The PDK used here is IHP SG13G2 with a modified .lib file: the timing, capacitance and power values were changed, while the .lef, .gds and wire RC files are unchanged. All results below are for the modified .lib, and differ from what the original PDK gives.

## src/rtl/m_and_arbiter.sv

```systemverilog
// m_and_arbiter
//   Round-robin arbiter that shares one registered bitwise AND unit among
//   N_REQ requesters and returns a & b with the requester index on a single
//   valid/ready response channel.
//
// Ports
//   clk        : clock, rising edge
//   rst_n      : asynchronous active-low reset
//   req_valid  : [N_REQ]        requester i has an operand pair pending
//   req_ready  : [N_REQ]        one-hot (or zero) grant for this cycle
//   req_a      : [N_REQ*WIDTH]  operand A, requester i at [i*WIDTH +: WIDTH]
//   req_b      : [N_REQ*WIDTH]  operand B, same slicing
//   rsp_valid  : response register holds a result
//   rsp_ready  : consumer accepts the response
//   rsp_data   : [WIDTH] a & b of the granted pair
//   rsp_id     : [IDW]   index of the requester that produced rsp_data
//   busy       : mirrors rsp_valid
module m_and_arbiter #(
  parameter int N_REQ = 4,
  parameter int WIDTH = 8,
  parameter int IDW   = $clog2(N_REQ)
) (
  input  logic                   clk,
  input  logic                   rst_n,
  input  logic [N_REQ-1:0]       req_valid,
  output logic [N_REQ-1:0]       req_ready,
  input  logic [N_REQ*WIDTH-1:0] req_a,
  input  logic [N_REQ*WIDTH-1:0] req_b,
  output logic                   rsp_valid,
  input  logic                   rsp_ready,
  output logic [WIDTH-1:0]       rsp_data,
  output logic [IDW-1:0]         rsp_id,
  output logic                   busy
);

  localparam logic [0:0] ST_EMPTY = 1'b0;
  localparam logic [0:0] ST_FULL  = 1'b1;

  logic [0:0]       state_p1;
  logic [IDW-1:0]   ptr_p1;
  logic [WIDTH-1:0] data_p1;
  logic [IDW-1:0]   id_p1;

  logic             can_accept;
  logic             gnt_found;
  logic [IDW-1:0]   gnt_idx;
  logic [IDW-1:0]   ptr_nxt;
  logic [WIDTH-1:0] a_sel;
  logic [WIDTH-1:0] b_sel;
  logic             grant;
  int               j;

  // Stage p0: combinational round-robin grant search
  assign can_accept = (state_p1 == ST_EMPTY) || rsp_ready;

  // Search upward from ptr, wrapping at N_REQ so non-power-of-two counts
  // never visit unused index values.
  always_comb begin
    gnt_found = 1'b0;
    gnt_idx   = '0;
    a_sel     = '0;
    b_sel     = '0;
    j         = 0;
    for (int k = 0; k < N_REQ; k++) begin
      j = int'(ptr_p1) + k;
      if (j >= N_REQ) j = j - N_REQ;
      if (!gnt_found && req_valid[IDW'(j)]) begin
        gnt_found = 1'b1;
        gnt_idx   = IDW'(j);
        a_sel     = req_a[j*WIDTH +: WIDTH];
        b_sel     = req_b[j*WIDTH +: WIDTH];
      end
    end
  end

  // Gated by rst_n so no requester sees a grant while reset is asserted.
  assign grant     = rst_n && can_accept && gnt_found;
  assign req_ready = grant ? (N_REQ'(1) << gnt_idx) : '0;
  assign ptr_nxt   = (gnt_idx == IDW'(N_REQ - 1)) ? '0 : gnt_idx + IDW'(1);

  // Stage p1: registered AND result, requester id and round-robin pointer
  always_ff @(posedge clk or negedge rst_n) begin
    if (!rst_n) begin
      state_p1 <= ST_EMPTY;
      ptr_p1   <= '0;
      data_p1  <= '0;
      id_p1    <= '0;
    end else if (grant) begin
      state_p1 <= ST_FULL;
      ptr_p1   <= ptr_nxt;
      data_p1  <= a_sel & b_sel;
      id_p1    <= gnt_idx;
    end else if ((state_p1 == ST_FULL) && rsp_ready) begin
      state_p1 <= ST_EMPTY;
    end
  end

  assign rsp_valid = (state_p1 == ST_FULL);
  assign busy      = rsp_valid;
  assign rsp_data  = data_p1;
  assign rsp_id    = id_p1;

endmodule

```

## config.mk

```make
export PLATFORM = ihp-sg13g2
export DESIGN_NAME = m_and_arbiter
export DESIGN_NICKNAME = d
export VERILOG_FILES = /design/src/rtl/m_and_arbiter.sv
export SDC_FILE = /design/constraint.sdc
export NUM_CORES = 1
export LEC_CHECK = 0
export BUFFER_PORTS_ARGS = -buffer_cell sg13g2_buf_4
export CAP_MARGIN = 40
export CORE_MARGIN = 22
export CORE_UTILIZATION = 51
export CTS_CLUSTER_DIAMETER = 150
export DETAILED_ROUTE_END_ITERATION = 7
export GPL_TIMING_DRIVEN = 0
export LIB_FILES = /design/modified/sg13g2_stdcell_typ_1p20V_25C.lib
export PLACE_DENSITY = 0.8
export SLEW_MARGIN = 20
export SYNTH_ARGS = -nofsm -noshare
export SYNTH_HDL_FRONTEND = slang
export SYNTH_SLANG_ARGS = --single-unit
```

## constraint.sdc

```tcl
create_clock -name clk -period 1.2 [get_ports clk]
set_input_delay 0 -clock clk [delete_from_list [all_inputs] [get_ports clk]]
set_output_delay 0 -clock clk [all_outputs]
set_load 0.02 [all_outputs]
```

## ihp-sg13g2_excerpts/config.mk

```make
# Excerpt of ihp-sg13g2/config.mk
# A value set with ?= is a default, which the design's own settings replace.
export DONT_USE_CELLS += \
sg13g2_lgcp_1 \
sg13g2_sighold \
sg13g2_slgcp_1 \
sg13g2_dfrbp_2
export IO_PLACER_V ?= Metal2
export IO_PLACER_H ?= Metal3
export MIN_ROUTING_LAYER    ?= Metal2
export MAX_ROUTING_LAYER    ?= Metal5
```

## ihp-sg13g2_excerpts/tech.lef

```lef
# Excerpt of ihp-sg13g2/lef/sg13g2_tech.lef
LAYER Metal1
  TYPE ROUTING ;
  DIRECTION HORIZONTAL ;
  PITCH 0.42 ;
  WIDTH 0.16 ;
END Metal1
LAYER Metal2
  TYPE ROUTING ;
  DIRECTION VERTICAL ;
  PITCH 0.48 ;
  WIDTH 0.20 ;
END Metal2
LAYER Metal3
  TYPE ROUTING ;
  DIRECTION HORIZONTAL ;
  PITCH 0.42 ;
  WIDTH 0.20 ;
END Metal3
LAYER Metal4
  TYPE ROUTING ;
  DIRECTION VERTICAL ;
  PITCH 0.48 ;
  WIDTH 0.20 ;
END Metal4
LAYER Metal5
  TYPE ROUTING ;
  DIRECTION HORIZONTAL ;
  PITCH 0.42 ;
  WIDTH 0.20 ;
END Metal5
# Excerpt of ihp-sg13g2/lef/sg13g2_stdcell.lef
SITE CoreSite
  CLASS CORE ;
  SIZE 0.48 BY 3.78 ;
END CoreSite
```

## ihp-sg13g2_excerpts/setRC.tcl

```tcl
# Excerpt of ihp-sg13g2/setRC.tcl
# Resistance in kohm and capacitance in pF, per um of wire. Final timing uses extracted values instead.
set_layer_rc -layer Metal2 -resistance 2.53519E-03 -capacitance 1.69121E-04
set_layer_rc -layer Metal3 -resistance 1.54329E-03 -capacitance 1.82832E-04
set_layer_rc -layer Metal4 -resistance 6.31424E-04 -capacitance 1.66454E-04
set_layer_rc -layer Metal5 -resistance 6.84051E-04 -capacitance 8.57431E-05
set_wire_rc -signal -resistance 2.07259E-03 -capacitance 1.73072E-04
set_wire_rc -clock -resistance 2.48603E-03 -capacitance 1.44812E-04
```

## ihp-sg13g2_excerpts/modified/cells.lib

```liberty
/* Modified .lib (not the original IHP SG13G2 values) */
/* Excerpt of the modified library that the flow read. Cells: for some kinds of gate, the type with
   the most instances after synthesis of the first run. Some cells of the worst setup path after
   synthesis of the first run are included. Delay tables are given for some arcs of that path, cut
   to the rows and columns near its slews and loads. Of an arc's conditions, only those that set its
   delay on the path are kept. Further tables are examples, with their first few index points only.
   Other cells, attributes and tables are omitted. */
/* /design/modified/sg13g2_stdcell_typ_1p20V_25C.lib (modified) */
library (sg13g2_stdcell_typ_1p20V_25C) {
  delay_model : table_lookup;
  capacitive_load_unit (1,pf);
  leakage_power_unit : "1pW";
  time_unit : "1ns";
  voltage_unit : "1V";
  input_threshold_pct_fall : 50;
  input_threshold_pct_rise : 50;
  nom_voltage : 1.2;
  output_threshold_pct_fall : 50;
  output_threshold_pct_rise : 50;
  slew_lower_threshold_pct_fall : 20;
  slew_lower_threshold_pct_rise : 20;
  slew_upper_threshold_pct_fall : 80;
  slew_upper_threshold_pct_rise : 80;
  power_lut_template (POWER_7x7ds1) {
    variable_1 : input_transition_time;
    variable_2 : total_output_net_capacitance;
  }
  lu_table_template (TIMING_DELAY_7x7ds1) {
    variable_1 : input_net_transition;
    variable_2 : total_output_net_capacitance;
  }
  power_lut_template (passive_POWER_7x1ds1) {
    variable_1 : input_transition_time;
  }
  cell (sg13g2_a22oi_1) {
    area : 10.8486;
    cell_leakage_power : 134.699;
    pin (Y) {
      direction : "output";
      function : "!((A1*A2)+(B1*B2))";
      timing () {
        related_pin : "A1";
        timing_sense : negative_unate;
        timing_type : combinational;
        when : "(A2 * B1)";
        cell_fall (TIMING_DELAY_7x7ds1) {
          index_1 ("0.0186, 0.0966");
          index_2 ("0.001, 0.0234");
          values ( \
            "0.0431541, 0.13548", \
            "0.0738036, 0.176258" \
          );
        }
      }
      internal_power () {
        related_pin : "B2";
        rise_power (POWER_7x7ds1) {
          index_1 ("0.0186, 0.0966, 0.174");
          index_2 ("0.001, 0.0234, 0.039");
          values ( \
            "0.0021409, 0.00234306, 0.0023333", \
            "0.00192181, 0.00215598, 0.00220597", \
            "0.00196517, 0.00213992, 0.00213286" \
          );
        }
      }
    }
    pin (A1) {
      direction : "input";
      capacitance : 0.00387951;
      rise_capacitance : 0.00385071;
      fall_capacitance : 0.00390831;
    }
    pin (A2) {
      direction : "input";
      capacitance : 0.00386961;
      rise_capacitance : 0.00393383;
      fall_capacitance : 0.00380541;
    }
    pin (B1) {
      direction : "input";
      capacitance : 0.00379734;
      rise_capacitance : 0.00396881;
      fall_capacitance : 0.00362587;
    }
    pin (B2) {
      direction : "input";
      capacitance : 0.00376924;
      rise_capacitance : 0.00384849;
      fall_capacitance : 0.00369;
    }
  }
  cell (sg13g2_and2_1) {
    area : 9.072;
    cell_leakage_power : 170.636;
    pin (X) {
      direction : "output";
      function : "(A*B)";
      timing () {
        related_pin : "A";
        timing_sense : positive_unate;
        timing_type : combinational;
        cell_rise (TIMING_DELAY_7x7ds1) {
          index_1 ("0.0186, 0.0966");
          index_2 ("0.001, 0.0234, 0.039");
          values ( \
            "0.0417674, 0.0851017, 0.112635", \
            "0.0620469, 0.105994, 0.133479" \
          );
        }
      }
    }
    pin (A) {
      direction : "input";
      capacitance : 0.00274596;
      rise_capacitance : 0.00274792;
      fall_capacitance : 0.002744;
    }
    pin (B) {
      direction : "input";
      capacitance : 0.00273901;
      rise_capacitance : 0.00279666;
      fall_capacitance : 0.00268136;
    }
  }
  cell (sg13g2_buf_4) {
    area : 14.5152;
    pin (X) {
      direction : "output";
      function : "A";
      timing () {
        related_pin : "A";
        timing_sense : positive_unate;
        timing_type : combinational;
        cell_rise (TIMING_DELAY_7x7ds1) {
          index_1 ("0.0186, 0.0966");
          index_2 ("0.001, 0.0936");
          values ( \
            "0.0566902, 0.117178", \
            "0.0900496, 0.151483" \
          );
        }
      }
    }
    pin (A) {
      direction : "input";
      capacitance : 0.00484982;
      rise_capacitance : 0.00505555;
      fall_capacitance : 0.00464409;
    }
  }
  cell (sg13g2_buf_8) {
    area : 23.5872;
    cell_leakage_power : 630.348;
    pin (X) {
      direction : "output";
      function : "A";
    }
    pin (A) {
      direction : "input";
      capacitance : 0.0112212;
      rise_capacitance : 0.0114086;
      fall_capacitance : 0.0110338;
    }
  }
  cell (sg13g2_dfrbpq_1) {
    area : 48.9888;
    cell_leakage_power : 730.038;
    pin (Q) {
      direction : "output";
      function : "IQ";
      timing () {
        related_pin : "CLK";
        timing_sense : non_unate;
        timing_type : rising_edge;
        cell_rise (TIMING_DELAY_7x7ds1) {
          index_1 ("0.0186, 0.0966, 0.174");
          index_2 ("0.001, 0.0234, 0.039");
          values ( \
            "0.15006, 0.212694, 0.254277", \
            "0.186128, 0.249314, 0.291009", \
            "0.21077, 0.27384, 0.315524" \
          );
        }
      }
    }
    pin (CLK) {
      direction : "input";
      capacitance : 0.00376676;
      rise_capacitance : 0.00403832;
      fall_capacitance : 0.00344995;
      internal_power () {
        rise_power (passive_POWER_7x1ds1) {
          index_1 ("0.0186, 0.0966, 0.174");
          values ( \
            "0.00916884, 0.00884821, 0.00887013" \
          );
        }
      }
    }
    pin (D) {
      direction : "input";
      capacitance : 0.00193068;
      rise_capacitance : 0.00191696;
      fall_capacitance : 0.00194442;
    }
    pin (RESET_B) {
      direction : "input";
      capacitance : 0.00691786;
      rise_capacitance : 0.00693136;
      fall_capacitance : 0.0069066;
    }
    ff (IQ,IQN) {
      clear : "RESET_B'";
      clocked_on : "CLK";
      next_state : "D";
    }
  }
  cell (sg13g2_inv_1) {
    area : 5.4432;
    cell_leakage_power : 60.4831;
    pin (Y) {
      direction : "output";
      function : "!(A)";
      timing () {
        related_pin : "A";
        timing_sense : negative_unate;
        timing_type : combinational;
        cell_rise (TIMING_DELAY_7x7ds1) {
          index_1 ("0.0186, 0.0966");
          index_2 ("0.001, 0.0234, 0.039");
          values ( \
            "0.0197421, 0.081501, 0.123012", \
            "0.0382401, 0.122284, 0.165448" \
          );
        }
      }
    }
    pin (A) {
      direction : "input";
      capacitance : 0.00266673;
      rise_capacitance : 0.00271486;
      fall_capacitance : 0.00261861;
    }
  }
  cell (sg13g2_mux2_1) {
    area : 18.144;
    cell_leakage_power : 172.437;
    pin (X) {
      direction : "output";
      function : "(!S*A0)+(S*A1)";
      timing () {
        related_pin : "A0";
        timing_sense : positive_unate;
        timing_type : combinational;
        cell_rise (TIMING_DELAY_7x7ds1) {
          index_1 ("0.0186, 0.0966");
          index_2 ("0.001, 0.0234");
          values ( \
            "0.068431, 0.1296", \
            "0.0991918, 0.160649" \
          );
        }
      }
      internal_power () {
        related_pin : "S";
        rise_power (POWER_7x7ds1) {
          index_1 ("0.0186, 0.0966, 0.174");
          index_2 ("0.001, 0.0234, 0.039");
          values ( \
            "0.00544606, 0.00567442, 0.00569092", \
            "0.00539126, 0.00560804, 0.00564308", \
            "0.00537254, 0.00554684, 0.0055838" \
          );
        }
      }
    }
    pin (A0) {
      direction : "input";
      capacitance : 0.00269713;
      rise_capacitance : 0.00273832;
      fall_capacitance : 0.00265594;
    }
    pin (A1) {
      direction : "input";
      capacitance : 0.00279807;
      rise_capacitance : 0.00283909;
      fall_capacitance : 0.00275705;
    }
    pin (S) {
      direction : "input";
      capacitance : 0.0048988;
      rise_capacitance : 0.00494369;
      fall_capacitance : 0.00485391;
    }
  }
  cell (sg13g2_nand2_1) {
    area : 7.2576;
    cell_leakage_power : 83.683;
    pin (Y) {
      direction : "output";
      function : "!(A*B)";
      timing () {
        related_pin : "A";
        timing_sense : negative_unate;
        timing_type : combinational;
        cell_rise (TIMING_DELAY_7x7ds1) {
          index_1 ("0.0186, 0.0966, 0.174");
          index_2 ("0.001, 0.0234, 0.039");
          values ( \
            "0.0197647, 0.0755685, 0.113184", \
            "0.0380239, 0.112676, 0.151633", \
            "0.047136, 0.142078, 0.185688" \
          );
        }
      }
    }
    pin (A) {
      direction : "input";
      capacitance : 0.00352083;
      rise_capacitance : 0.00357172;
      fall_capacitance : 0.00346995;
    }
    pin (B) {
      direction : "input";
      capacitance : 0.00363331;
      rise_capacitance : 0.00377716;
      fall_capacitance : 0.00348944;
    }
  }
  cell (sg13g2_nor2_1) {
    area : 7.2576;
    cell_leakage_power : 111.117;
    pin (Y) {
      direction : "output";
      function : "!(A+B)";
    }
    pin (A) {
      direction : "input";
      capacitance : 0.00310149;
      rise_capacitance : 0.00307242;
      fall_capacitance : 0.00313056;
    }
    pin (B) {
      direction : "input";
      capacitance : 0.00297744;
      rise_capacitance : 0.00305263;
      fall_capacitance : 0.00290225;
    }
  }
  cell (sg13g2_nor2b_1) {
    area : 9.072;
    pin (Y) {
      direction : "output";
      function : "!(A+!B_N)";
      timing () {
        related_pin : "B_N";
        timing_sense : positive_unate;
        timing_type : combinational;
        cell_rise (TIMING_DELAY_7x7ds1) {
          index_1 ("0.0186, 0.0966, 0.174");
          index_2 ("0.001, 0.0234");
          values ( \
            "0.0575125, 0.162559", \
            "0.0843432, 0.189588", \
            "0.101591, 0.206981" \
          );
        }
      }
    }
    pin (A) {
      direction : "input";
      capacitance : 0.00298195;
      rise_capacitance : 0.00305733;
      fall_capacitance : 0.00290657;
    }
    pin (B_N) {
      direction : "input";
      capacitance : 0.00231125;
      rise_capacitance : 0.00234205;
      fall_capacitance : 0.00228045;
    }
  }
  cell (sg13g2_o21ai_1) {
    area : 9.072;
    cell_leakage_power : 112.71;
    pin (Y) {
      direction : "output";
      function : "!((A1+A2)*B1)";
      timing () {
        related_pin : "A2";
        timing_sense : negative_unate;
        timing_type : combinational;
        cell_rise (TIMING_DELAY_7x7ds1) {
          index_1 ("0.0186, 0.0966");
          index_2 ("0.001, 0.0234");
          values ( \
            "0.0479567, 0.177418", \
            "0.0720759, 0.206633" \
          );
        }
      }
    }
    pin (A1) {
      direction : "input";
      capacitance : 0.00316926;
      rise_capacitance : 0.00325633;
      fall_capacitance : 0.00308218;
    }
    pin (A2) {
      direction : "input";
      capacitance : 0.00314016;
      rise_capacitance : 0.00331589;
      fall_capacitance : 0.00296444;
    }
    pin (B1) {
      direction : "input";
      capacitance : 0.00301705;
      rise_capacitance : 0.00310164;
      fall_capacitance : 0.00293246;
    }
  }
  cell (sg13g2_xnor2_1) {
    area : 14.5152;
    cell_leakage_power : 142.18;
    pin (Y) {
      direction : "output";
      function : "!(A^B)";
      timing () {
        related_pin : "A";
        timing_sense : non_unate;
        timing_type : combinational;
        cell_rise (TIMING_DELAY_7x7ds1) {
          index_1 ("0.0186, 0.0966, 0.174");
          index_2 ("0.001, 0.0234");
          values ( \
            "0.0467806, 0.160317", \
            "0.0704665, 0.187981", \
            "0.0851806, 0.211876" \
          );
        }
      }
    }
    pin (A) {
      direction : "input";
      capacitance : 0.00635262;
      rise_capacitance : 0.00639013;
      fall_capacitance : 0.00631512;
    }
    pin (B) {
      direction : "input";
      capacitance : 0.00574979;
      rise_capacitance : 0.00577386;
      fall_capacitance : 0.00572572;
    }
  }
}
```

# results with the modified .lib
-- Word level (Yosys, flattened, before mapping)
Cells that the tools add are included.
- bitwise logic cells: 2
- reductions and logical operators: 11
- divide/modulo/power cells: 0
- $add $sub $neg: 8
- shifts and indexed selects: 9
- multiply operators: 0
- $lt $le $gt $ge: 8
- mux-type cells: 36
- equal/unequal tests: 1
- operator list (operator ; number):
    indexed part select 32 x 32 -> 8 bit ; 8
    2-to-1 mux 29 bit ; 4
    2-to-1 mux 8 bit ; 8
    less-than comparator 2 x 4 -> 1 bit, second input constant ; 4
    2-to-1 mux 1 bit ; 14
    subtractor 3 x 3 -> 4 bit, second input constant ; 3
    2-to-1 mux 2 bit ; 5
    >= comparator 3 bit, second input constant ; 3
    bitwise AND 8 bit ; 1
    binary-select mux 1 bit (select 2 bit) ; 4
    adder 2 x 2 -> 3 bit, second input constant ; 2
    logical AND 1 bit ; 6
    2-to-1 mux 4 bit ; 1
    left shift 1 x 2 -> 4 bit, first input constant ; 1
    subtractor 2 x 3 -> 4 bit, second input constant ; 1
    adder 2 x 1 -> 3 bit, second input constant ; 1
    >= comparator 2 x 3 -> 1 bit, second input constant ; 1
    logical NOT 1 bit ; 3
    adder 2 x 1 -> 2 bit, second input constant ; 1
    equality test 2 bit, second input constant ; 1
    nonzero test 2 bit ; 1
    logical OR 1 bit ; 1
    NOT 1 bit ; 1
- bits in writable memories: 0
- output and inout port bits: 16
- bits in registers: 13
- memories kept: 0
- bits of input ports: 71
- bits in latches: 0
- ROM bits: 0

-- Depth between registers and ports, before layout
Gate-level depths: netlist of the first run.
- word-level depth: 17
- mapped depth: 9

-- Worst setup path before layout of the first run
No wires, ideal clock.
- kind: register -> register
- from: reg ptr_p1[0]
- to: reg data_p1[4], in the netlist rsp_data[4]
- setup time: 0.113 ns
- cell stages (with the launch flop): 9
- clock period less this slack: 1.043 ns
- required time: 1.087 ns
- buffers on the path: 2
- slack: 0.157 ns
- data arrival time: 0.931 ns
- cell sequence: dfrbpq_1 > nor2b_1 > a221oi_1 > o21ai_1 > buf_4 > buf_8 > a22oi_1 > a221oi_1 > a21o_1
- cells in the longest elaborated chain, start to end: 16
- elaborated cells on any way between the ends: 55
- RTL lines (element ; RTL line ; RTL):
    start: declaration ; 40 ; logic [IDW-1:0] ptr_p1;
    start signal: assignment ; 90 ; ptr_p1 <= ptr_nxt;
    branches (longest 16 deep; another with subtractor 3 x 3 -> 4 bit) ; -- ;
    end signal: assignment ; 91 ; data_p1 <= a_sel & b_sel;
    end: declaration ; 41 ; logic [WIDTH-1:0] data_p1;
Parallel ways; which one is timed is not known. The select of a mux whose other input is x is not followed.
A chain may end at the register's enable or synchronous reset.

-- Worst setup path in the final report of the first run
- from: reg ptr_p1[0]
- to: reg data_p1[6], in the netlist rsp_data[6]
Same word-level chain as after synthesis.

-- Cells and area after synthesis of the first run, for the excerpt's cell types
- instances and area (cell type ; number ; area of all instances (µm²)):
    mux2_1 ; 64 ; 1161.2
    a22oi_1 ; 34 ; 368.9
    dfrbpq_1 ; 13 ; 636.9
    o21ai_1 ; 13 ; 117.9
    nor2_1 ; 8 ; 58.1
    buf_8 ; 6 ; 141.5
    nand2_1 ; 6 ; 43.5
    buf_4 ; 4 ; 58.1
    and2_1 ; 4 ; 36.3
    nor2b_1 ; 3 ; 27.2
    inv_1 ; 3 ; 16.3
    xnor2_1 ; 1 ; 14.5
    other types (11) ; 45 ; 500.8
    total ; 204 ; 3181.2

-- Slew, load and delay along the worst setup path after synthesis of the first run
No wires, ideal clock.
- kind: register -> register
- clock arrival at the launching flip-flop: 0.0000 ns
- arcs (cell type ; pins ; edges ; input transition (ns) ; fanout ; load (pF) ; arc delay (ns)):
    dfrbpq_1 ; CLK->Q ; rise->rise ; 0.0000 ; 6 ; 0.0283 ; 0.2170
    nor2b_1 ; B_N->Y ; rise->rise ; 0.1177 ; 1 ; 0.0036 ; 0.1015
    a221oi_1 ; B1->Y ; rise->fall ; 0.0401 ; 1 ; 0.0030 ; 0.0611
    o21ai_1 ; A2->Y ; fall->rise ; 0.0678 ; 1 ; 0.0051 ; 0.0872
    buf_4 ; A->X ; rise->rise ; 0.0758 ; 7 ; 0.0346 ; 0.1033
    buf_8 ; A->X ; rise->rise ; 0.0422 ; 10 ; 0.0385 ; 0.0656
    a22oi_1 ; A1->Y ; rise->fall ; 0.0268 ; 1 ; 0.0037 ; 0.0576
    a221oi_1 ; A2->Y ; fall->rise ; 0.0482 ; 1 ; 0.0034 ; 0.1467
    a21o_1 ; B1->X ; rise->rise ; 0.1096 ; 1 ; 0.0019 ; 0.0905
- data arrival time: 0.9305 ns
- required time: 1.0874 ns
- slack: 0.1568 ns

# results with the modified .lib
==> results of run 1 <==
==> logic make-up after synthesis <==
kind of cell | after synthesis | synth area share (%)
AOI/OAI and AO/OA | 69 | 24.14
muxes | 64 | 36.50
and+or+nand+nor | 34 | 9.525
buffers and inverters | 23 | 9.354
DFF | 13 | 20.02
xor gates and xnor gates | 1 | 0.4563
==> metal layers <==
| metal | wire length, µm | global-route usage [%] |
|---|---|---|
| Metal2 | 5752 | 23.26 |
| Metal4 | 458 | 0.5510 |
| Metal5 | 0 | 0 |
| Metal3 | 4380 | 13.26 |
==> timing repair <==
| action | in CTS | in global routing |
|---|---|---|
| setup buffers | 9 | 4 |
| pin swaps | 15 | 11 |
| setup endpoints to repair | 15 | 13 |
| gates resized for setup | 45 | 11 |
==> area by class of cell <==
| class | count | area [µm²] | share of cell area (%) |
|---|---|---|---|
| plain buffers | 20 | 344.7 | 6.745 |
| multi-input cells | 168 | 2268 | 44.37 |
| inverters | 3 | 16.33 | 0.3195 |
| repair buffers | 120 | 1791 | 35.04 |
| clock buffers | 4 | 52.62 | 1.029 |
| flip-flops and latches | 13 | 638.7 | 12.50 |
==> sequential cells by signal, indices dropped and copies added, names as in the netlist <==
name	flops
rsp_id	2
rsp_data	8
ptr_p1	2
busy	1
==> worst max-delay path: cells and delay by family (launching register included) <==
family / cells / cell delay, ns
AO/OA/AOI/OAI: 5 / 0.57
AND/OR/NAND/NOR: 1 / 0.07
flip-flops: 1 / 0.22
buffers and inverters: 4 / 0.31
==> cell usage in the layout, fill, tap and decap left out <==
cell type and instances:
a221oi_1 9, mux2_1 64, dfrbpq_2 1, o21ai_1 13, nand2b_1 5, and3_1 1, nand3_1 1, buf_4 94
a21o_1 9, buf_16 3, buf_1 16, a22oi_1 34, a21oi_1 3, a21oi_2 1, nor2b_2 6, nor2_1 8
nor3_2 1, dfrbpq_1 12, nand2_1 6, buf_8 20, inv_1 3, nor2b_1 1, xnor2_1 1, and2_1 4
buf_2 11, nor4_1 1
==> where the power goes <==
| part | internal (mW) | switching, mW | total, mW |
|---|---|---|---|
| sequential | 0.658 | 0.0724 | 0.730 |
| clock | 0.0793 | 0.110 | 0.190 |
| combinational | 0.961 | 0.997 | 1.96 |
| total | 1.70 | 1.18 | 2.88 |
==> worst max path at each step <==
stage,startpoint,to,slack (ns),depth (start not counted)
6_report,ptr_p1[0],rsp_data[6],-0.09,10
3_5_place_dp,ptr_p1[0],rsp_data[3],-0.51,10
5_1_grt,ptr_p1[0],rsp_data[4],-0.15,10
2_1_floorplan,ptr_p1[0],rsp_data[4],0.16,8
4_1_cts,ptr_p1[0],rsp_data[4],-0.07,10
3_3_place_gp,ptr_p1[0],rsp_data[6],-0.04,6
==> per-stage QoR <==
step | cells | cell area (µm²) | util, % | hold WS, ns | total power [mW]
floorplan | 204 | 3182 | - | 0.09313 | 1.728
global placement | 290 | 4431 | 74.45 | 0.2035 | 2.203
detailed placement | 311 | 4583 | 77.01 | 0.1996 | 2.273
CTS | 324 | 4984 | 83.75 | 0.04710 | 2.740
global route | 328 | 5111 | 85.88 | 0.06977 | 3.023
finish | 328 | 5111 | 85.88 | 0.05884 | 2.878
==> results.yml, run 1 <==
outcome:
  status: "finished, violations left"
  violations: "setup timing"
detailed_routing:
  drt-wirelength-per-cell_um: 32.29
  vias: 2140
  wl_um: 10590
  dr.first_iter.drc_count: 180
  drc: 0
  dr.pass1.iters: 4
  via_per_inst: 6.524
  ant_nets: 0
min_path:
  whs_path_depth: 3
  whs_endpoint: "busy"
  min_from: "rsp_ready"
  min_path_type: "input port to flip-flop"
cells_and_area:
  syn_to_final_growth_pct: 60.60
  drive_above_1_share_pct: 41.77
  fill_cells: 195
  insertedDiodeCount: 0
  nNetsFinal: 400
synthesis:
  ys_warn_count: 1
  synthTopCellsByCount: "64 x mux2_1, 34 x a22oi_1, 13 x dfrbpq_1, 13 x o21ai_1"
  syn_avg_cell_area_um2: 15.60
  syn_inst: 204
  yosys.area.top_type_share_pct: 36.50
  syn_area_um2: 3182
  synth.most_common_cell: "mux2_1"
  ys.flop_type: "dfrbpq_1"
  synth-seq-cells: 13
  synth.distinct_cells: 23
  synth-seq-area-share_pct: 20.02
  synth_area_leaders: "mux2_1 37%, dfrbpq_1 20%, a22oi_1 12%, buf_8 4.4%, a221oi_1 4.1%"
  yosys.area.top_type: "mux2_1"
  syn_nets: 275
clock_network:
  insertion_delay_ns: 0.14
  numCtsBuffers: 3
  cts_max_path_buffers: 2
  clk_pin_slew_ns: 0.04
  root_buffer: "buf_4"
  cts-htree-levels: 1
  cts_tree: "done"
  clock_sinks: 13
  ctsHoldBuffers: 0
timing:
  post-route-period-util_pct: 107.2
  setup_ws_ns: -0.08601
  slew_viol_final: 0
  setup_viol: 9
  rsz0062_at_grt: "yes"
  setup_tns_ns: -0.5357
  hold_viol: 0
  timing.fmax_ghz: 0.7776
  layout_min_cycle_time_ns: 1.286
  drv_fanout: 0
  worst_slew_pin_slew_ns: 0.2133
  skew_ns: 0.0009039
  slew_headroom_pct: 91.49
critical_path:
  ff2ff_setup_slack_ns: -0.09
  critPathSlowestCell: "dfrbpq_2"
  slowest_delay_ns: 0.22
  r2r-end: "rsp_data[6]"
  path_cells: "buf_8 > nor2b_2 > a221oi_1 > o21ai_1 > buf_4 > buf_2 > buf_8 > a22oi_1 > a221oi_1 > a21o_1"
  crit_type: "flip-flop to flip-flop"
  worst_setup_path_end_kind: "flip-flop"
  r2r_start: "ptr_p1[0]"
  cp_max_fo: 6
  rr_worst_depth: 10
  arrival_ns: 1.32
  critPathLaunchType: "flip-flop"
  cp.required_ns: 1.23
die:
  dieArea_um2: 15130
  core-area_um2: 5951
  rows: 20
  ios: 87
  die_h_um: 123.0
  die_w_um: 123.0
  tap_cells: 0
  initial_core_util_pct: 53.48
grt:
  grt_pass1_vias: 2109
  grt_pass1_wl_um: 15210
  gr-total-overflow: 0
  grt.total_usage_pct: 8.935
  grt_start_max_net_pins: 9
  antenna_found_initial: 0
run:
  drv_cap: 0
power:
  ir_worst_vdd_mv: 6.285
  leakagePower_nw: 116.0
  p_per_area_nw_per_um2: 563.1
placed_design:
  routabilityCongestion: 0.5780
  dp_slack_ns: -0.5101
  hpwl_um: 7911
  portBuffers: 86
Note: power is estimated with default switching activity, not from simulation.
==> inputs of run 2 (changes only) <==
--- a/config.mk
+++ b/config.mk
@@ -5,8 +5,10 @@
 export SDC_FILE = /design/constraint.sdc
 export NUM_CORES = 1
 export LEC_CHECK = 0
+export ABC_CLOCK_PERIOD_IN_PS = 1200
 export BUFFER_PORTS_ARGS = -buffer_cell sg13g2_buf_4
 export CAP_MARGIN = 40
+export CORE_ASPECT_RATIO = 1.4
 export CORE_MARGIN = 22
 export CORE_UTILIZATION = 51
 export CTS_CLUSTER_DIAMETER = 150
# results with the modified .lib
==> run 2 against run 1 <==
  * The run still ends with setup timing unresolved
  * Global-route usage up 0.54 points
  * Fmax down 2.1%
  * Worst setup slack worse by 0.027 ns
  * Clock-buffer cell count unchanged
  * First-iteration DRC count down 2.2%
  * Flip-flop and latch count unchanged
  * Critical path depth unchanged
  * Sequential share of layout area up 0.080 points
  * Critical path type unchanged
==> results.yml, run 2 (synthesis results as in run 1) <==
clock_network:
  clk_pin_slew_ns: 0.04
  root_buffer: "buf_4"
  cts_max_path_buffers: 2
  cts_tree: "done"
  insertion_delay_ns: 0.14
  clock_sinks: 13
  cts-htree-levels: 1
  numCtsBuffers: 3
critical_path:
  cp.required_ns: 1.24
  crit_type: "flip-flop to flip-flop"
  worst_setup_path_end_kind: "flip-flop"
  cp_max_fo: 6
  critPathLaunchType: "flip-flop"
  arrival_ns: 1.35
timing:
  setup_tns_ns: -0.5646
  skew_ns: 0.002763
  slew_headroom_pct: 90.61
  timing.fmax_ghz: 0.7614
  fin_hold_ws_ns: 0.05616
  setup_viol: 8
  setup_ws_ns: -0.1133
  post-route-period-util_pct: 109.4
  worst_slew_pin_slew_ns: 0.2354
  layout_min_cycle_time_ns: 1.313
  slew_viol_final: 0
  hold_viol: 0
  drv_fanout: 0
  rsz0062_at_grt: "yes"
grt:
  grt_pass1_wl_um: 15670
  grt.total_usage_pct: 9.474
  gr-total-overflow: 0
  antenna_found_initial: 0
  grt_start_max_net_pins: 9
  grt_pass1_vias: 2087
die:
  ios: 87
  tap_cells: 0
  dieArea_um2: 15230
  core-area_um2: 6009
  die_w_um: 110.8
  rows: 24
  initial_core_util_pct: 52.96
  die_h_um: 137.5
cells_and_area:
  fill_cells: 232
  largest_register_ffs: 8
  layout_common_cells: "97 x buf_4, 64 x mux2_1, 34 x a22oi_1"
  syn_to_final_growth_pct: 59.58
  insertedDiodeCount: 0
  layout_commonest_cell: "buf_4"
  drive_above_1_share_pct: 40.73
  fin_cells: 329
  nNetsFinal: 401
placed_design:
  hpwl_um: 8592
  routabilityCongestion: 0.5872
  dp_slack_ns: -0.5916
  portBuffers: 86
  dpl.cell_count: 311
power:
  p_per_area_nw_per_um2: 556.8
  ir_worst_vdd_mv: 3.935
  total_power_mw: 2.828
  leakagePower_nw: 115.2
run:
  drv_cap: 0
detailed_routing:
  vias: 2115
  drc: 0
  wl_um: 10540
  dr.first_iter.drc_count: 176
  ant_nets: 0
  dr.pass1.iters: 4
  drt-wirelength-per-cell_um: 32.03
  via_per_inst: 6.429
outcome:
  violations: "setup timing"
  status: "finished, violations left"
min_path:
  min_path_type: "input port to flip-flop"
## run 2: changes by cell type in the layout (fill, tap and decap cells not counted)
cell	delta
buf_16	+1
buf_4	+3
buf_2	-1
buf_8	-6
buf_1	+4
## run 2: per-stage QoR
step	utilization [%]	instance area [µm²]
floorplan	-	3182
global placement	73.73	4431
detailed placement	76.27	4583
CTS	82.40	4952
global route	84.51	5079
finish	84.51	5079
## run 2: final cells by class
type                    instances  area, µm²  share of cell area (%)
multi-input cells             168       2268                   44.66
repair buffers                121       1796                   35.37
flip-flops and latches         13      638.7                   12.58
plain buffers                  20      306.6                   6.038
clock buffers                   4      52.62                   1.036
inverters                       3      16.33                  0.3215
## run 2: layer usage
| metal | track usage [%] | part of all wire [%] | vias to the layer above | wire length [µm] |
|---|---|---|---|---|
| Metal4 | 0.4374 | 5.9 | 2 | 622 |
| Metal1 | - | - | 1055 | - |
| Metal3 | 12.18 | 37 | 100 | 3903 |
| Metal2 | 27.24 | 57 | 958 | 5985 |
| Metal5 | 0 | 0.25 | - | 26 |
## run 2: report_power, final
part	internal [mW]	total, mW	switching [mW]
clock network	0.0794	0.191	0.111
registers	0.658	0.730	0.0723
logic	0.927	1.91	0.980
## run 2: repair_timing
item	CTS	global route
hold buffers	0	0
setup buffers	11	3
pin swaps	17	11
endpoints found under the setup margin	14	11
gates resized for setup	39	10
## run 2: path summary, 6_finish.rpt
path | from | endpoint | slack (ns) | cells past startpoint
min in group asynchronous | rst_n | rsp_data[1] | 0.23 | 2
hold / removal | rsp_ready | busy | 0.06 | 3
setup reg to reg | ptr_p1[0] | rsp_data[4] | -0.11 | 10
max in group asynchronous | rst_n | ptr_p1[1] | 0.80 | 3
hold reg to reg | ptr_p1[1] | ptr_p1[1] | 0.30 | 2
setup / recovery | ptr_p1[0] | rsp_data[4] | -0.11 | 10
## run 2: critical path, stage by stage, from the launching register on
cell	delay [ns]
dfrbpq_2	0.22
buf_8	0.07
nor2b_2	0.07
a221oi_1	0.07
o21ai_1	0.10
buf_4	0.10
buf_8	0.06
buf_16	0.05
a22oi_1	0.07
a221oi_1	0.25
a21o_1	0.12
==> inputs of run 3 (changes only) <==
--- a/config.mk
+++ b/config.mk
@@ -15,6 +15,7 @@
 export DETAILED_ROUTE_END_ITERATION = 7
 export GPL_TIMING_DRIVEN = 0
 export LIB_FILES = /design/modified/sg13g2_stdcell_typ_1p20V_25C.lib
+export MAX_ROUTING_LAYER = Metal4
 export PLACE_DENSITY = 0.8
 export SLEW_MARGIN = 20
 export SYNTH_ARGS = -nofsm -noshare
# results with the modified .lib
==> run 3 against run 2 <==
  * The flow still finishes with violations (setup timing)
  * Clock power barely moved
  * Sequential power about the same
  * Largest cell class unchanged
  * Critical path type unchanged
  * Combinational power barely moved
  * Routed wire length up 0.65%
  * Via count increased by 1.4%
  * Clock skew decreased by 0.00092 ns
  * Critical endpoint unchanged
  * Sequential share of layout area grew 0.058 points
  * Clock-buffer cell count unchanged
  * Global-route usage up 3.7 points
==> results.yml, run 3 (synthesis results as in run 1) <==
clock_network:
  clk_pin_slew_ns: 0.04
  cts_tree: "done"
  clock_sinks: 13
  insertion_delay_ns: 0.14
  root_buffer: "buf_4"
  cts-htree-levels: 1
  numCtsBuffers: 3
  cts_max_path_buffers: 2
min_path:
  whs_endpoint: "busy"
  min_from: "rsp_ready"
  whs_path_depth: 3
  min_path_type: "input port to flip-flop"
critical_path:
  worst_setup_path_end_kind: "flip-flop"
  arrival_ns: 1.37
  cp.required_ns: 1.23
  ff2ff_setup_slack_ns: -0.14
  rr_worst_depth: 11
  worstSetupStartpoint: "ptr_p1[0]"
  cp_max_fo: 8
  crit_type: "flip-flop to flip-flop"
  r2r_start: "ptr_p1[0]"
  r2r-end: "rsp_data[4]"
  critPathLaunchType: "flip-flop"
grt:
  gr-total-overflow: 0
  grt.total_usage_pct: 13.22
  grt_start_max_net_pins: 9
  antenna_found_initial: 0
  grt_pass1_wl_um: 15710
  grt_pass1_vias: 2109
cells_and_area:
  insertedDiodeCount: 0
  multi_input_area_um2: 2268
  layout_common_cells: "98 x buf_4, 64 x mux2_1, 34 x a22oi_1"
  drive_above_1_share_pct: 40.48
  syn_to_final_growth_pct: 59.29
  layout_commonest_cell: "buf_4"
  largest_register_ffs: 8
  fill_cells: 232
  nNetsFinal: 403
  regArea_um2: 640.5
detailed_routing:
  dr.pass1.iters: 4
  drt-wirelength-per-cell_um: 32.04
  ant_nets: 0
  dr.first_iter.drc_count: 182
  drc: 0
  via_per_inst: 6.480
  wl_um: 10610
  vias: 2145
power:
  total_power_mw: 2.817
  p_per_area_nw_per_um2: 555.8
  ir_worst_vdd_mv: 3.934
  leakagePower_nw: 115.5
die:
  rows: 24
  die_w_um: 110.8
  tap_cells: 0
  initial_core_util_pct: 52.96
  core-area_um2: 6009
  die_h_um: 137.5
  dieArea_um2: 15230
  ios: 87
outcome:
  violations: "setup timing"
  status: "finished, violations left"
timing:
  hold_viol: 0
  rsz0062_at_grt: "yes"
  drv_fanout: 0
  setup_tns_ns: -0.7445
  slew_viol_final: 0
  post-route-period-util_pct: 111.6
  setup_ws_ns: -0.1388
  layout_min_cycle_time_ns: 1.339
  setup_viol: 8
  timing.fmax_ghz: 0.7470
  slew_headroom_pct: 90.90
  skew_ns: 0.001841
  worst_slew_pin_slew_ns: 0.2282
placed_design:
  portBuffers: 86
  hpwl_um: 8592
  routabilityCongestion: 0.7376
run:
  drv_cap: 0
## run 3: worst max-delay path by stage
stage                   to  depth (start not counted)
2_1_floorplan  rsp_data[4]                          8
3_3_place_gp   rsp_data[4]                          8
3_5_place_dp   rsp_data[1]                         10
4_1_cts        rsp_data[4]                         10
5_1_grt        rsp_data[4]                         11
6_report       rsp_data[4]                         11
## run 3: per-stage QoR
step / area (µm²) / instances / hold WS [ns] / util [%] / worst slack [ns]
6_report: 5069 / 331 / 0.05465 / 84.36 / -0.1388
5_1_grt: 5069 / 331 / 0.05365 / 84.36 / -0.2211
3_3_place_gp: 4431 / 290 / 0.1976 / 73.73 / -0.07989
4_1_cts: 4952 / 326 / 0.05219 / 82.40 / -0.1002
2_1_floorplan: 3182 / 204 / 0.09313 / - / 0.1568
3_5_place_dp: 4583 / 311 / 0.2030 / 76.27 / -0.5916
## run 3: repair_timing
action                                  CTS  global route
gates resized for setup                  39            10
setup buffers                            11             5
hold buffers                              0             0
endpoints found under the setup margin   14            11
pin swaps                                17            11
## run 3: final cells by class
class | instances | area share [%]
Multi-Input combinational cell | 168 | 44.74
Timing Repair Buffer | 123 | 35.22
Sequential cell | 13 | 12.63
Buffer | 20 | 6.049
Clock buffer | 4 | 1.038
Inverter | 3 | 0.3221
## run 3: routing by layer
layer	track usage, %	wire (µm)	vias to the layer above
Metal4	0.4374	765	0
Metal3	12.18	3941	117
Metal2	27.37	5897	969
Metal5	-	0	-
Metal1	-	-	1059
## run 3: critical path, stage by stage (launching register included)
cell and delay (ns):
dfrbpq_2 0.21, buf_8 0.07, buf_1 0.05, nor2b_2 0.06, a22oi_1 0.08, o21ai_1 0.09, buf_4 0.09, buf_8 0.06
buf_4 0.09, a22oi_1 0.07, a221oi_1 0.24, a21o_1 0.12
## run 3: power by group
part | internal [mW] | switching, mW
Sequential | 0.660 | 0.0725
Combinational | 0.913 | 0.983
Clock | 0.0793 | 0.110
Total | 1.65 | 1.16
